[src/rtl/trig_seq_8p_if.sv]
// Host/table-side signal bundle for the trigger sequencer.
// Writes are single-cycle strobes: a *_FLAG high for one clock qualifies its data in that cycle.
interface trig_seq_8p_if #(
  parameter int DUR_W = 32
);
  logic             iSET_DUR_FLAG;
  logic [2:0]       iSET_STEP;
  logic [DUR_W-1:0] iSET_DUR;
  logic             iSET_GAP_FLAG;
  logic [DUR_W-1:0] iSET_GAP;
  logic             iSET_NSTEP_FLAG;
  logic [3:0]       iSET_NSTEP;
  logic             iStart;
  logic             iAbort;
  logic             oIndexFlag;
  logic [7:0]       oIndex;
  logic             oTrigger;
  logic [2:0]       oStep;
  logic             oBusy;
  logic             oDone;
  logic [2:0]       dbg_state;

  modport master (
    output iSET_DUR_FLAG, iSET_STEP, iSET_DUR, iSET_GAP_FLAG, iSET_GAP,
           iSET_NSTEP_FLAG, iSET_NSTEP, iStart, iAbort,
    input  oIndexFlag, oIndex, oTrigger, oStep, oBusy, oDone, dbg_state
  );

  modport slave (
    input  iSET_DUR_FLAG, iSET_STEP, iSET_DUR, iSET_GAP_FLAG, iSET_GAP,
           iSET_NSTEP_FLAG, iSET_NSTEP, iStart, iAbort,
    output oIndexFlag, oIndex, oTrigger, oStep, oBusy, oDone, dbg_state
  );
endinterface

[src/rtl/trig_seq_8p.sv]
// Trigger sequencer: loads the code table index, then plays up to 8 programmed
// trigger pulses from slot nstep-1 down to 0, separated by a common gap.
module trig_seq_8p #(
  parameter int DUR_W     = 32,
  parameter int NSTEP_MAX = 8
) (
  input  logic         iClk,
  input  logic         iRst,
  trig_seq_8p_if.slave bus
);

  typedef enum logic [2:0] {
    S_IDLE   = 3'd0,
    S_LOAD   = 3'd1,
    S_SETTLE = 3'd2,
    S_ON     = 3'd3,
    S_OFF    = 3'd4,
    S_TAIL   = 3'd5
  } state_t;

  state_t           state_q, state_d;
  logic [DUR_W-1:0] cnt_q, cnt_d;
  logic [2:0]       step_q, step_d;
  logic [7:0]       index_q, index_d;
  logic             flag_q, flag_d;
  logic             trig_q, trig_d;
  logic             busy_q, busy_d;
  logic             done_q, done_d;
  logic [2:0]       sync_q, sync_d;
  logic [DUR_W-1:0] gap_q, gap_d;
  logic [3:0]       nstep_q, nstep_d;
  logic [DUR_W-1:0] dur_q [NSTEP_MAX];
  logic [DUR_W-1:0] dur_d [NSTEP_MAX];

  logic       start_edge;
  logic [2:0] last_slot;
  logic [2:0] prev_step;

  // sync_q[1] is the metastability-safe copy; sync_q[2] only exists for edge detect.
  assign sync_d     = {sync_q[1:0], bus.iStart};
  assign start_edge = sync_q[1] & ~sync_q[2];
  assign last_slot  = nstep_q[2:0] - 3'd1;
  assign prev_step  = step_q - 3'd1;

  always_comb begin
    state_d = state_q;
    cnt_d   = cnt_q;
    step_d  = step_q;
    index_d = index_q;
    gap_d   = gap_q;
    nstep_d = nstep_q;
    dur_d   = dur_q;

    if (state_q == S_IDLE) begin
      if (bus.iSET_DUR_FLAG)
        dur_d[bus.iSET_STEP] = (bus.iSET_DUR == '0) ? DUR_W'(1) : bus.iSET_DUR;
      if (bus.iSET_GAP_FLAG)
        gap_d = (bus.iSET_GAP == '0) ? DUR_W'(1) : bus.iSET_GAP;
      if (bus.iSET_NSTEP_FLAG && (bus.iSET_NSTEP != 4'd0))
        nstep_d = (bus.iSET_NSTEP > 4'(NSTEP_MAX)) ? 4'(NSTEP_MAX) : bus.iSET_NSTEP;
    end

    case (state_q)
      S_IDLE: begin
        if (start_edge && !bus.iAbort) begin
          state_d = S_LOAD;
          step_d  = last_slot;
          index_d = {5'd0, last_slot};
        end
      end
      S_LOAD: state_d = S_SETTLE;
      S_SETTLE: begin
        state_d = S_ON;
        cnt_d   = dur_q[step_q];
      end
      S_ON: begin
        if (cnt_q == DUR_W'(1)) begin
          if (step_q == 3'd0) begin
            state_d = S_TAIL;
          end else begin
            state_d = S_OFF;
            cnt_d   = gap_q;
          end
        end else begin
          cnt_d = cnt_q - DUR_W'(1);
        end
      end
      S_OFF: begin
        if (cnt_q == DUR_W'(1)) begin
          state_d = S_ON;
          step_d  = prev_step;
          cnt_d   = dur_q[prev_step];
        end else begin
          cnt_d = cnt_q - DUR_W'(1);
        end
      end
      S_TAIL:  state_d = S_IDLE;
      default: state_d = S_IDLE;
    endcase

    // Abort wins over everything, including a start edge seen in the same cycle.
    if (bus.iAbort && (state_q != S_IDLE))
      state_d = S_IDLE;

    flag_d = (state_d == S_LOAD);
    trig_d = (state_d == S_ON);
    busy_d = (state_d == S_LOAD) || (state_d == S_SETTLE) ||
             (state_d == S_ON)   || (state_d == S_OFF);
    done_d = (state_d == S_TAIL);
  end

  always_ff @(posedge iClk or negedge iRst) begin
    if (!iRst) begin
      state_q <= S_IDLE;
      cnt_q   <= '0;
      step_q  <= '0;
      index_q <= '0;
      flag_q  <= 1'b0;
      trig_q  <= 1'b0;
      busy_q  <= 1'b0;
      done_q  <= 1'b0;
      sync_q  <= '0;
      gap_q   <= DUR_W'(1);
      nstep_q <= 4'(NSTEP_MAX);
      for (int i = 0; i < NSTEP_MAX; i++) dur_q[i] <= DUR_W'(1);
    end else begin
      state_q <= state_d;
      cnt_q   <= cnt_d;
      step_q  <= step_d;
      index_q <= index_d;
      flag_q  <= flag_d;
      trig_q  <= trig_d;
      busy_q  <= busy_d;
      done_q  <= done_d;
      sync_q  <= sync_d;
      gap_q   <= gap_d;
      nstep_q <= nstep_d;
      dur_q   <= dur_d;
    end
  end

  assign bus.oIndexFlag = flag_q;
  assign bus.oIndex     = index_q;
  assign bus.oTrigger   = trig_q;
  assign bus.oStep      = step_q;
  assign bus.oBusy      = busy_q;
  assign bus.oDone      = done_q;
  assign bus.dbg_state  = state_q;

endmodule

[src/flat_wrapper.sv]
// flat-port wrapper written by rule: the top's interface ports become plain ports
module trig_seq_8p_flat 
#(
  parameter int DUR_W     = 32,
  parameter int NSTEP_MAX = 8
)
  (iClk, iRst, bus_iSET_DUR_FLAG, bus_iSET_STEP, bus_iSET_DUR, bus_iSET_GAP_FLAG, bus_iSET_GAP, bus_iSET_NSTEP_FLAG, bus_iSET_NSTEP, bus_iStart, bus_iAbort, bus_oIndexFlag, bus_oIndex, bus_oTrigger, bus_oStep, bus_oBusy, bus_oDone, bus_dbg_state);
  trig_seq_8p_if #(.DUR_W(DUR_W)) bus_i ();
  input  logic iClk;
  input  logic iRst;
  input wire logic [$bits(bus_i.iSET_DUR_FLAG)-1:0] bus_iSET_DUR_FLAG;
  input wire logic [$bits(bus_i.iSET_STEP)-1:0] bus_iSET_STEP;
  input wire logic [$bits(bus_i.iSET_DUR)-1:0] bus_iSET_DUR;
  input wire logic [$bits(bus_i.iSET_GAP_FLAG)-1:0] bus_iSET_GAP_FLAG;
  input wire logic [$bits(bus_i.iSET_GAP)-1:0] bus_iSET_GAP;
  input wire logic [$bits(bus_i.iSET_NSTEP_FLAG)-1:0] bus_iSET_NSTEP_FLAG;
  input wire logic [$bits(bus_i.iSET_NSTEP)-1:0] bus_iSET_NSTEP;
  input wire logic [$bits(bus_i.iStart)-1:0] bus_iStart;
  input wire logic [$bits(bus_i.iAbort)-1:0] bus_iAbort;
  output wire logic [$bits(bus_i.oIndexFlag)-1:0] bus_oIndexFlag;
  output wire logic [$bits(bus_i.oIndex)-1:0] bus_oIndex;
  output wire logic [$bits(bus_i.oTrigger)-1:0] bus_oTrigger;
  output wire logic [$bits(bus_i.oStep)-1:0] bus_oStep;
  output wire logic [$bits(bus_i.oBusy)-1:0] bus_oBusy;
  output wire logic [$bits(bus_i.oDone)-1:0] bus_oDone;
  output wire logic [$bits(bus_i.dbg_state)-1:0] bus_dbg_state;
  assign bus_i.iSET_DUR_FLAG = bus_iSET_DUR_FLAG;
  assign bus_i.iSET_STEP = bus_iSET_STEP;
  assign bus_i.iSET_DUR = bus_iSET_DUR;
  assign bus_i.iSET_GAP_FLAG = bus_iSET_GAP_FLAG;
  assign bus_i.iSET_GAP = bus_iSET_GAP;
  assign bus_i.iSET_NSTEP_FLAG = bus_iSET_NSTEP_FLAG;
  assign bus_i.iSET_NSTEP = bus_iSET_NSTEP;
  assign bus_i.iStart = bus_iStart;
  assign bus_i.iAbort = bus_iAbort;
  assign bus_oIndexFlag = bus_i.oIndexFlag;
  assign bus_oIndex = bus_i.oIndex;
  assign bus_oTrigger = bus_i.oTrigger;
  assign bus_oStep = bus_i.oStep;
  assign bus_oBusy = bus_i.oBusy;
  assign bus_oDone = bus_i.oDone;
  assign bus_dbg_state = bus_i.dbg_state;
  trig_seq_8p #(.DUR_W(DUR_W), .NSTEP_MAX(NSTEP_MAX)) u_core (.iClk(iClk), .iRst(iRst), .bus(bus_i));
endmodule
[config.mk]
export PLATFORM = ihp-sg13g2
export DESIGN_NAME = trig_seq_8p_flat
export DESIGN_NICKNAME = d
export VERILOG_FILES = /design/src/rtl/trig_seq_8p_if.sv /design/src/rtl/trig_seq_8p.sv /design/src/flat_wrapper.sv
export SDC_FILE = /design/constraint.sdc
export NUM_CORES = 1
export LEC_CHECK = 0
export BUFFER_PORTS_ARGS = -buffer_cell sg13g2_buf_4
export CAP_MARGIN = 20
export CORE_UTILIZATION = 65
export CTS_BUF_LIST = sg13g2_buf_8
export CTS_CLUSTER_DIAMETER = 200
export CTS_CLUSTER_SIZE = 6
export DETAILED_ROUTE_END_ITERATION = 10
export GPL_TIMING_DRIVEN = 0
export PLACE_DENSITY_LB_ADDON = 0.3
export RECOVER_POWER = 50
export SLEW_MARGIN = 40
export SYNTH_ARGS = -nofsm -noshare
export SYNTH_HDL_FRONTEND = slang
export SYNTH_SLANG_ARGS = --single-unit
[constraint.sdc]
create_clock -name iClk -period 2.3 [get_ports iClk]
set_input_delay 0.115 -clock iClk [delete_from_list [all_inputs] [get_ports iClk]]
set_output_delay 0.115 -clock iClk [all_outputs]
set_load 0.02 [all_outputs]
==> run summary, run 1 <==
Die Y = 262 um
P_leak = 1080 nW
share of cells above drive strength 1 = 12.5%
CTS tree = built
global-route wire length before repair = 130000 um
Vias/cell = 7.97
worst setup path startpoint = u_core.bus.oStep[0]$_DFFE_PN0P_
Port Buf Inserts = 56
Metal4 WL = 10900 um
DR WL/cell = 46.7 um
Overflow after GRT = 0
Setup WS pre-CTS = -0.455 ns
Max FO, Critical Path = 8
max incr delay on CP = 0.32 ns
HPWL after DPL = 69000 um
crit path kind = reg -> reg
# Taps = 0
relative slew slack = 82.0%
unrepaired setup endpoints after global routing = no
CP endpoint kind = flip-flop
Top delay family on crit path = buffers and inverters
final hold vios = 0
Req. time, crit path = 2.50 ns
Yosys cell types = 39
startpoint types = flip-flop
Compound-Gate Fraction of Synth Area = 6.33%
pins over their fanout limit = 1
clock buffer depth = 3
Clock Skew = 0.00837 ns
die area = 68800 um2
PD cells = 653 nW/um2
VDD IR max = 8610 uV
XOR/XNOR Fraction of Synth Area = 0.0864%
sequential fraction of the synthesis area = 49.4%
post-synthesis mux area share = 28.6%
actual slew at the worst max-slew pin = 0.452 ns
routed via count = 15584
max_cap viols = 0
Mapped Avg Cell Area = 21.5 um2
Tmin final = 2.28 ns
DRT Metal2 WL = 38600 um
vias in the first global route = 15395
initial antenna violation count = 0
nets = 2027
wire length on Metal3 = 40900 um
fmax = 0.439 GHz
row count = 59
Simple-Gate Fraction of Synth Area = 9.96%
critical path cell sequence = buf_2 -> buf_1 -> buf_2 -> buf_2 -> buf_1 -> buf_1 -> a22oi_1 -> a21oi_1 -> a221oi_1 -> nand2b_1 -> o21ai_1
status = complete, but fails checks
GPL Wtd Cong = 0.523
hold path endpoint = u_core.dur_q[104]$_DFFE_PN0P_
Clock H-tree levels = 4
area of the core = 50600 um2
reg2reg end = u_core.cnt_q[17]$_DFFE_PN0P_
global-route usage over all layers = 17.1%
Hold/Removal Path Class = in -> reg
post-route setup slack = 0.0243 ns
final setup vio count = 0
Area Growth Syn to Fin = 15.2%
Synth Cell Area = 33600 um2
clk slew on worst S/H paths = 0.03 ns
CTS Sinks = 339
Reg2Reg Setup Slack = 0.02 ns
Final Cycle Share = 98.9%
Worst-Skew Late Latency = 0.33 ns
violated checks = fanout limit
Worst Path Buf+Inv = 6
final WL = 91400 um
first drt pass iteration count = 7
initial core utilization = 66.4%
Worst Reg-to-Reg Cells = 11
# DRC = 0
# IOs = 96
Inserted Diodes = 0
Final TNS setup = 0 ns
crit path DAT = 2.48 ns
RR Startpoint = u_core.bus.oStep[0]$_DFFE_PN0P_
Post-Synthesis Cells = 1565
min-delay src = bus_iSET_DUR[8]
Critical Path Slowest Stage Cell = buf_1
Slew Limit Fails = 0
DRT iter0 DRCs = 1476
Die X = 262 um
Num CTS Buffers = 74
Warnings, synthesis = 1
post-route ant nets = 0
largest family of logic cells by synthesized area = multiplexers
pin count of the biggest net entering global routing = 17
#FFs+latches synth = 339
Hold Crit Depth = 2
Root Driver = buf_8
[cell usage after synthesis]
cell type	instances	area (um2)
mux2_1	354	6420
dfrbpq_1	339	16600
buf_1	123	893
nand2_1	99	719
mux4_1	84	3200
o21ai_1	69	626
nand3_1	61	553
a21oi_1	52	472
buf_2	42	381
nor2_1	38	276
a22oi_1	37	401
a221oi_1	36	523
nand2b_1	33	299
and2_1	25	227
inv_1	24	131
nor3_1	24	218
nor4_1	22	240
nor2b_1	16	145
buf_4	15	218
nand4_1	13	142
buf_8	8	189
or3_1	8	102
a21o_1	6	76.2
or2_1	6	54.4
nand3b_1	5	63.5
nor4_2	5	109
and3_1	3	38.1
nor2_2	3	32.7
or4_1	3	43.5
and4_1	2	29.0
nor3_2	2	32.7
a21o_2	1	14.5
a21oi_2	1	14.5
buf_16	1	45.4
nand2_2	1	10.9
nand2b_2	1	14.5
tielo	1	7.26
xnor2_1	1	14.5
xor2_1	1	14.5
[worst register-to-register path: stages, from the launching register on]
cell and delay [ns]:
dfrbpq_1 0.17, buf_2 0.10, buf_1 0.24, buf_2 0.22, buf_2 0.28, buf_1 0.23
buf_1 0.32, a22oi_1 0.13, a21oi_1 0.19, a221oi_1 0.09, nand2b_1 0.12, o21ai_1 0.05
[registers in the layout, summed over array words and instances (netlist names)]
register,flops
u_core.sync_q,3
u_core.bus.oDone,1
u_core.nstep_q,3
u_core.dur_q,256
u_core.bus.dbg_state,3
u_core.cnt_q,32
u_core.bus.oStep,3
u_core.bus.oIndex,3
u_core.bus.oTrigger,1
u_core.gap_q,32
u_core.bus.oIndexFlag,1
u_core.bus.oBusy,1
[report_power, final]
group          internal (W)  switching (W)
Clock               0.00261        0.00170
Sequential           0.0111        0.00121
Combinational       0.00436        0.00434
[cell usage in the layout (no fill, tap or decap), types with 22 or more instances in the layout]
cell type | Yosys | routed
dlygate4sd3_1 | 0 | 57
nor3_1 | 24 | 24
buf_8 | 8 | 90
nand2_1 | 99 | 99
nand2b_1 | 33 | 33
buf_1 | 123 | 289
nand3_1 | 61 | 61
a22oi_1 | 37 | 37
mux2_1 | 354 | 354
mux4_1 | 84 | 84
dfrbpq_1 | 339 | 339
o21ai_1 | 69 | 69
and2_1 | 25 | 25
a221oi_1 | 36 | 36
inv_1 | 24 | 22
buf_4 | 15 | 63
a21oi_1 | 52 | 52
nor2_1 | 38 | 38
buf_2 | 42 | 73
[worst max path at each step]
stage	end	slack (ns)	cells past startpoint
floorplan	u_core.cnt_q[4]$_DFFE_PN0P_	0.79	7
global placement	u_core.gap_q[24]$_DFFE_PN0P_	-0.17	1
detailed placement	u_core.cnt_q[28]$_DFFE_PN0P_	-0.45	11
CTS	u_core.cnt_q[20]$_DFFE_PN0P_	0.0001	12
global route	u_core.cnt_q[5]$_DFFE_PN0P_	0.008	10
finish	u_core.cnt_q[17]$_DFFE_PN0P_	0.02	11
[routing by layer]
layer / track usage, % / vias up / part of all wire [%]
Metal1: - / 6868 / -
Metal2: 39.1 / 7441 / 42
Metal3: 27.4 / 1191 / 45
Metal4: 2.83 / 84 / 12
Metal5: 0.316 / - / 1.1
[area by class of cell]
| type | count | area, um2 |
|---|---|---|
| clock buffers | 82 | 1930 |
| multi-input cells | 1012 | 15100 |
| flip-flops and latches | 339 | 16600 |
| plain buffers | 189 | 1720 |
| fillers | 1878 | 11900 |
| inverters | 24 | 138 |
| tie cells | 5 | 36.3 |
| repair buffers | 304 | 3140 |
[kinds of logic after synthesis]
family	Yosys count
XOR/XNOR	2
AO/OA/AOI/OAI	202
AND/OR/NAND/NOR	370
other	1
flip-flops	339
buffers and inverters	213
multiplexers	438
[per-stage QoR]
step | util, % | total power (W) | instances | hold WS (ns) | instance area (um2)
floorplan | - | 0.0175 | 1569 | 0.147 | 33600
global placement | 68.0 | 0.0200 | 1625 | 0.186 | 34400
detailed placement | 70.7 | 0.0205 | 1813 | 0.189 | 35800
CTS | 76.4 | 0.0248 | 1950 | 0.000272 | 38700
global route | 76.5 | 0.0259 | 1955 | 0.000280 | 38700
finish | 76.5 | 0.0253 | 1955 | 0.0231 | 38700
[repair_timing]
| item | 4_1_cts | 5_1_grt |
|---|---|---|
| pin swaps | 1 | 3 |
| setup endpoints to repair | 32 | 54 |
| setup buffers | 0 | 3 |
| resized for setup | 26 | 23 |
| endpoints found under the hold margin | 54 | 2 |
| hold buffers | 55 | 2 |
(Power assumes the default switching activity.)
==> run 2, diff against run 1 <==
==> constraint.sdc (replaced) <==
create_clock -name iClk -period 2.9 [get_ports iClk]
set_input_delay 0.145 -clock iClk [delete_from_list [all_inputs] [get_ports iClk]]
set_output_delay 0.145 -clock iClk [all_outputs]
set_load 0.02 [all_outputs]
==> run 2 against run 1 <==
Effect of this change: the run still ends with fanout limit unresolved; first-iteration DRC count grew 5.0%; non-clock buffer count shrank 22; sequential share of layout area grew 0.52 points; register-to-register slack is essentially flat; sequential power shrank 21%; design area shrank 1.2%; flip-flop and latch count is the same; routed wire length shrank 0.66%; critical path type unchanged; critical endpoint is now u_core.cnt_q[28]$_DFFE_PN0P_; largest power group unchanged.
==> run summary, run 2 (synthesis results as in run 1) <==
Largest Register = u_core.dur_q
unrepaired setup endpoints after global routing = no
Switch Pwr = 0.00572 W
Sequential Power Share = 48.7%
Final Instance Area = 38300 um2
DRT iter0 DRCs = 1550
Worst-Skew Late Latency = 0.34 ns
post-route ant nets = 0
Root Driver = buf_8
biggest regs = u_core.dur_q: 256 flops, u_core.cnt_q: 32 flops, u_core.gap_q: 32 flops
Post-CTS Setup Bufs = 0
Area Growth Syn to Fin = 13.9%
pins over their fanout limit = 1
most common cell after layout, fill and taps aside = mux2_1
Int Power = 0.0143 W
P_leak = 1090 nW
initial antenna violation count = 0
# IOs = 96
# Taps = 0
violated checks = fanout limit
VDD IR max = 7010 uV
# fillers = 1913
die area = 68800 um2
crit path kind = reg -> reg
Die X = 262 um
HPWL after DPL = 69000 um
global-route wire length before repair = 129000 um
relative slew slack = 79.4%
Slew Limit Fails = 0
Num CTS Buffers = 74
vias in the first global route = 15272
Port Buf Inserts = 56
Final TNS setup = 0 ns
max_cap viols = 0
nets = 2005
reg2reg end = u_core.cnt_q[28]$_DFFE_PN0P_
final hold vios = 0
Max FO, Critical Path = 8
initial core utilization = 66.4%
fmax = 0.348 GHz
Combinational Power Share = 34.1%
first drt pass iteration count = 7
routed via count = 15596
final WL = 90800 um
min-delay src = bus_iSET_GAP[31]
CP endpoint kind = flip-flop
Reg2Reg Setup Slack = 0.03 ns
Hold/Removal Path Class = in -> reg
startpoint types = flip-flop
sw frac = 28.6%
Req. time, crit path = 3.10 ns
Worst Reg-to-Reg Cells = 11
DR WL/cell = 47.0 um
clock buffer depth = 3
Die Y = 262 um
area of the core = 50600 um2
GPL Wtd Cong = 0.523
Hold Crit Depth = 2
area post-placement = 35800 um2
highest-count cells in the layout ignoring fill and taps = 354 x mux2_1, 339 x dfrbpq_1, 324 x buf_1, 99 x nand2_1, 90 x buf_8
Tmin final = 2.87 ns
global-route usage over all layers = 16.9%
Vias/cell = 8.07
# DRC = 0
RR Startpoint = u_core.bus.oStep[2]$_DFFE_PN0P_
Inserted Diodes = 0
PD cells = 522 nW/um2
CTS tree = built
Final Cycle Share = 99.0%
row count = 59
Clock Skew = 0.00844 ns
Clock Power Share = 17.1%
final setup vio count = 0
Clock H-tree levels = 4
share of cells above drive strength 1 = 10.6%
CTS Sinks = 339
actual slew at the worst max-slew pin = 0.517 ns
hold path endpoint = u_core.gap_q[31]$_DFFE_PN0P_
max reg flops = 256
clk slew on worst S/H paths = 0.03 ns
crit path DAT = 3.07 ns
pin count of the biggest net entering global routing = 17
Overflow after GRT = 0
status = complete, but fails checks
run 2: cell count changes in the layout (fill, tap and decap cells not counted):
| cell | delta |
|---|---|
| nor3_1 | +1 |
| buf_2 | -31 |
| nor3_2 | -1 |
| nor4_2 | -1 |
| buf_4 | -7 |
| inv_2 | +1 |
| nor4_1 | +1 |
| inv_4 | -1 |
| dlygate4sd3_1 | -19 |
| buf_1 | +35 |
run 2: layout make-up:
class / instances / area (um2) / share of cell area, %
sequential: 339 / 16600 / 43.4
tie: 5 / 36.3 / 0.0948
inverter: 24 / 134 / 0.351
clock buffer: 82 / 1930 / 5.06
buffer: 189 / 1720 / 4.50
timing repair buffer: 282 / 2710 / 7.07
multi-input combinational: 1012 / 15100 / 39.5
run 2: worst max path at each step:
| stage | from | to | cells past startpoint |
|---|---|---|---|
| after floorplan | u_core.bus.oStep[1]$_DFFE_PN0P_ | u_core.cnt_q[4]$_DFFE_PN0P_ | 7 |
| after global placement | iRst | u_core.gap_q[24]$_DFFE_PN0P_ | 1 |
| after detailed placement | u_core.bus.oStep[2]$_DFFE_PN0P_ | u_core.cnt_q[28]$_DFFE_PN0P_ | 11 |
| after CTS | u_core.bus.oStep[2]$_DFFE_PN0P_ | u_core.cnt_q[28]$_DFFE_PN0P_ | 11 |
| after global routing | u_core.bus.oStep[2]$_DFFE_PN0P_ | u_core.cnt_q[28]$_DFFE_PN0P_ | 11 |
| final | u_core.bus.oStep[2]$_DFFE_PN0P_ | u_core.cnt_q[28]$_DFFE_PN0P_ | 11 |
run 2: power by group through the flow:
stage	logic, W	registers [W]	clock network [W]
floorplan	0.00452	0.00937	0
global placement	0.00614	0.00969	0
detailed placement	0.00653	0.00973	0
CTS	0.00660	0.00969	0.00336
global route	0.00707	0.00984	0.00358
finish	0.00682	0.00973	0.00342
run 2: through the flow:
step	hold slack, ns	power [W]	std cells	worst slack, ns	util (%)
after CTS	0.000212	0.0197	1928	0.141	75.6
after floorplan	0.177	0.0139	1569	1.39	-
after global routing	0.000931	0.0205	1933	0.0481	75.6
after global placement	0.186	0.0158	1625	0.398	68.0
after detailed placement	0.189	0.0163	1813	0.145	70.7
final	0.0265	0.0200	1933	0.0288	75.6
run 2: metal layers:
layer   vias up  wire [um]  GRT usage [%]
Metal1     6828          -              -
Metal2     7496      38500           38.7
Metal3     1192      41200           27.3
Metal4       80      10400           2.82
Metal5        -        737          0.251
run 2: repair_timing:
action	CTS	global route
endpoints found under the setup margin	0	3
hold buffers	33	5
gates resized for setup	0	3
hold endpoints to repair	33	5
run 2: critical path: stages (launching register included):
cell and delay [ns]:
dfrbpq_1 0.21, buf_1 0.15, buf_2 0.18, buf_1 0.35, buf_2 0.23, buf_1 0.37
buf_1 0.23, buf_1 0.34, nor3_1 0.15, nor4_1 0.26, a221oi_1 0.14, o21ai_1 0.11
==> run 3, diff against run 2 <==
--- a/config.mk
+++ b/config.mk
@@ -7,7 +7,7 @@
 export LEC_CHECK = 0
 export BUFFER_PORTS_ARGS = -buffer_cell sg13g2_buf_4
 export CAP_MARGIN = 20
-export CORE_UTILIZATION = 65
+export CORE_UTILIZATION = 56
 export CTS_BUF_LIST = sg13g2_buf_8
 export CTS_CLUSTER_DIAMETER = 200
 export CTS_CLUSTER_SIZE = 6
==> constraint.sdc (replaced) <==
create_clock -name iClk -period 2.5 [get_ports iClk]
set_input_delay 0.125 -clock iClk [delete_from_list [all_inputs] [get_ports iClk]]
set_output_delay 0.125 -clock iClk [all_outputs]
set_load 0.02 [all_outputs]
==> run 3 against run 2 <==
Effect of this change: the flow still finishes with violations (fanout limit); first-iteration DRC count decreased by 2.3%; non-clock buffer count increased by 18; clock skew increased by 0.0060 ns; maximum frequency increased by 17%; global-route usage decreased by 2.2 points; largest cell class unchanged.
==> run summary, run 3 (synthesis results as in run 1) <==
final WL = 89400 um
CTS Sinks = 339
routed via count = 15222
Inserted Diodes = 0
Port Buf Inserts = 56
Num CTS Buffers = 74
violated checks = fanout limit
HPWL after DPL = 69100 um
Root Driver = buf_8
Worst-Skew Late Latency = 0.34 ns
highest-count cells in the layout ignoring fill and taps = 354 x mux2_1, 339 x dfrbpq_1, 307 x buf_1, 99 x nand2_1, 90 x buf_8
unrepaired setup endpoints after global routing = no
row count = 64
max_cap viols = 0
Final Cycle Share = 98.4%
total power = 0.0231 W
Clock H-tree levels = 4
global-route wire length before repair = 127000 um
pins over their fanout limit = 1
Vias/cell = 7.80
P_leak = 1590 nW
DR WL/cell = 45.8 um
Area Growth Syn to Fin = 14.8%
Tmin final = 2.46 ns
Overflow after GRT = 0
share of cells above drive strength 1 = 11.5%
Hold/Removal Path Class = in -> reg
nets = 2023
clock buffer depth = 3
Req. time, crit path = 2.71 ns
GPL Wtd Cong = 0.521
area of the core = 59100 um2
Die Y = 280 um
clk slew on worst S/H paths = 0.03 ns
Metal4 GRT Util = 1.82%
PD cells = 598 nW/um2
vias in the first global route = 15241
CTS tree = built
die area = 78400 um2
status = complete, but fails checks
DP Cell Count = 1815
final setup vio count = 0
Clock Skew = 0.0144 ns
final hold vios = 0
# Taps = 0
GR Layer Usage Metal2 = 33.5%
first drt pass iteration count = 5
global-route usage over all layers = 14.7%
actual slew at the worst max-slew pin = 0.482 ns
Largest Register = u_core.dur_q
most common cell after layout, fill and taps aside = mux2_1
Final Non-Filler Cells = 1951
fmax = 0.407 GHz
initial antenna violation count = 0
Die X = 280 um
Slew Limit Fails = 0
global route hottest layer = Metal2
post-route ant nets = 0
Reg2Reg Setup Slack = 0.04 ns
pin count of the biggest net entering global routing = 17
CP endpoint kind = flip-flop
# DRC = 0
startpoint types = flip-flop
biggest regs = u_core.dur_q: 256 flops, u_core.cnt_q: 32 flops, u_core.gap_q: 32 flops
DRT iter0 DRCs = 1514
initial core utilization = 56.8%
# IOs = 96
crit path DAT = 2.67 ns
VDD IR max = 8890 uV
grt Metal3 use = 24.2%
Max FO, Critical Path = 8
relative slew slack = 80.8%
crit path kind = reg -> reg
max reg flops = 256
==> run 3: per-layer routing <==
| metal | vias to the layer above | wire length, um | part of all wire [%] |
|---|---|---|---|
| Metal1 | 6860 | - | - |
| Metal2 | 7310 | 38800 | 43 |
| Metal3 | 977 | 40600 | 45 |
| Metal4 | 75 | 8980 | 10 |
| Metal5 | - | 1050 | 1.2 |
==> run 3: repair_timing <==
action | CTS | global route
gates resized for setup | 12 | 11
hold buffers | 54 | 0
setup buffers | 0 | 0
pin swaps | 0 | 1
cloned | 0 | 0
hold endpoints to repair | 53 | 0
endpoints found under the setup margin | 27 | 13
==> run 3: layout make-up <==
class	count	area [um2]
Timing Repair Buffer	300	3010
Multi-Input combinational cell	1012	15100
Clock buffer	82	1930
Sequential cell	339	16600
Buffer	189	1730
Fill cell	2637	20500
Tie cell	5	36.3
Inverter	24	138
==> run 3: worst paths after layout <==
kind	start	to	cells past startpoint
worst min register to register	u_core.sync_q[1]$_DFF_PN0_	u_core.sync_q[2]$_DFF_PN0_	0
worst min-delay path	bus_iSET_NSTEP[3]	u_core.nstep_q[1]$_DFFE_PN0P_	3
min in group asynchronous	iRst	u_core.dur_q[87]$_DFFE_PN0P_	3
worst max register to register	u_core.bus.oStep[1]$_DFFE_PN0P_	u_core.cnt_q[6]$_DFFE_PN0P_	13
max in group asynchronous	iRst	u_core.sync_q[1]$_DFF_PN0_	6
worst max-delay path	u_core.bus.oStep[1]$_DFFE_PN0P_	u_core.cnt_q[6]$_DFFE_PN0P_	13
==> run 3: critical path, cell delays in order (launching register included) <==
cell,delay [ns]
dfrbpq_1,0.23
buf_2,0.11
buf_1,0.16
buf_2,0.17
buf_2,0.20
inv_2,0.17
buf_2,0.16
buf_2,0.18
buf_1,0.20
buf_2,0.22
nand2_1,0.06
nand3_1,0.25
nand3_1,0.12
a21oi_1,0.08
==> run 3: through the flow <==
stage	TNS, ns	area, um2	util, %	worst slack, ns	hold WS (ns)
2_1_floorplan	0	33600	-	0.985	0.157
3_3_place_gp	-1.96	34400	58.3	-0.0371	0.185
3_5_place_dp	-2.73	35800	60.6	-0.247	0.199
4_1_cts	0	38700	65.4	0.0169	0.00508
5_1_grt	0	38600	65.3	0.00954	0.00329
6_report	0	38600	65.3	0.0411	0.0234
==> run 3: power breakdown <==
part	switching, W	total (W)	internal, W
Sequential	0.00108	0.0113	0.0102
Clock	0.00156	0.00396	0.00240
Combinational	0.00387	0.00784	0.00396
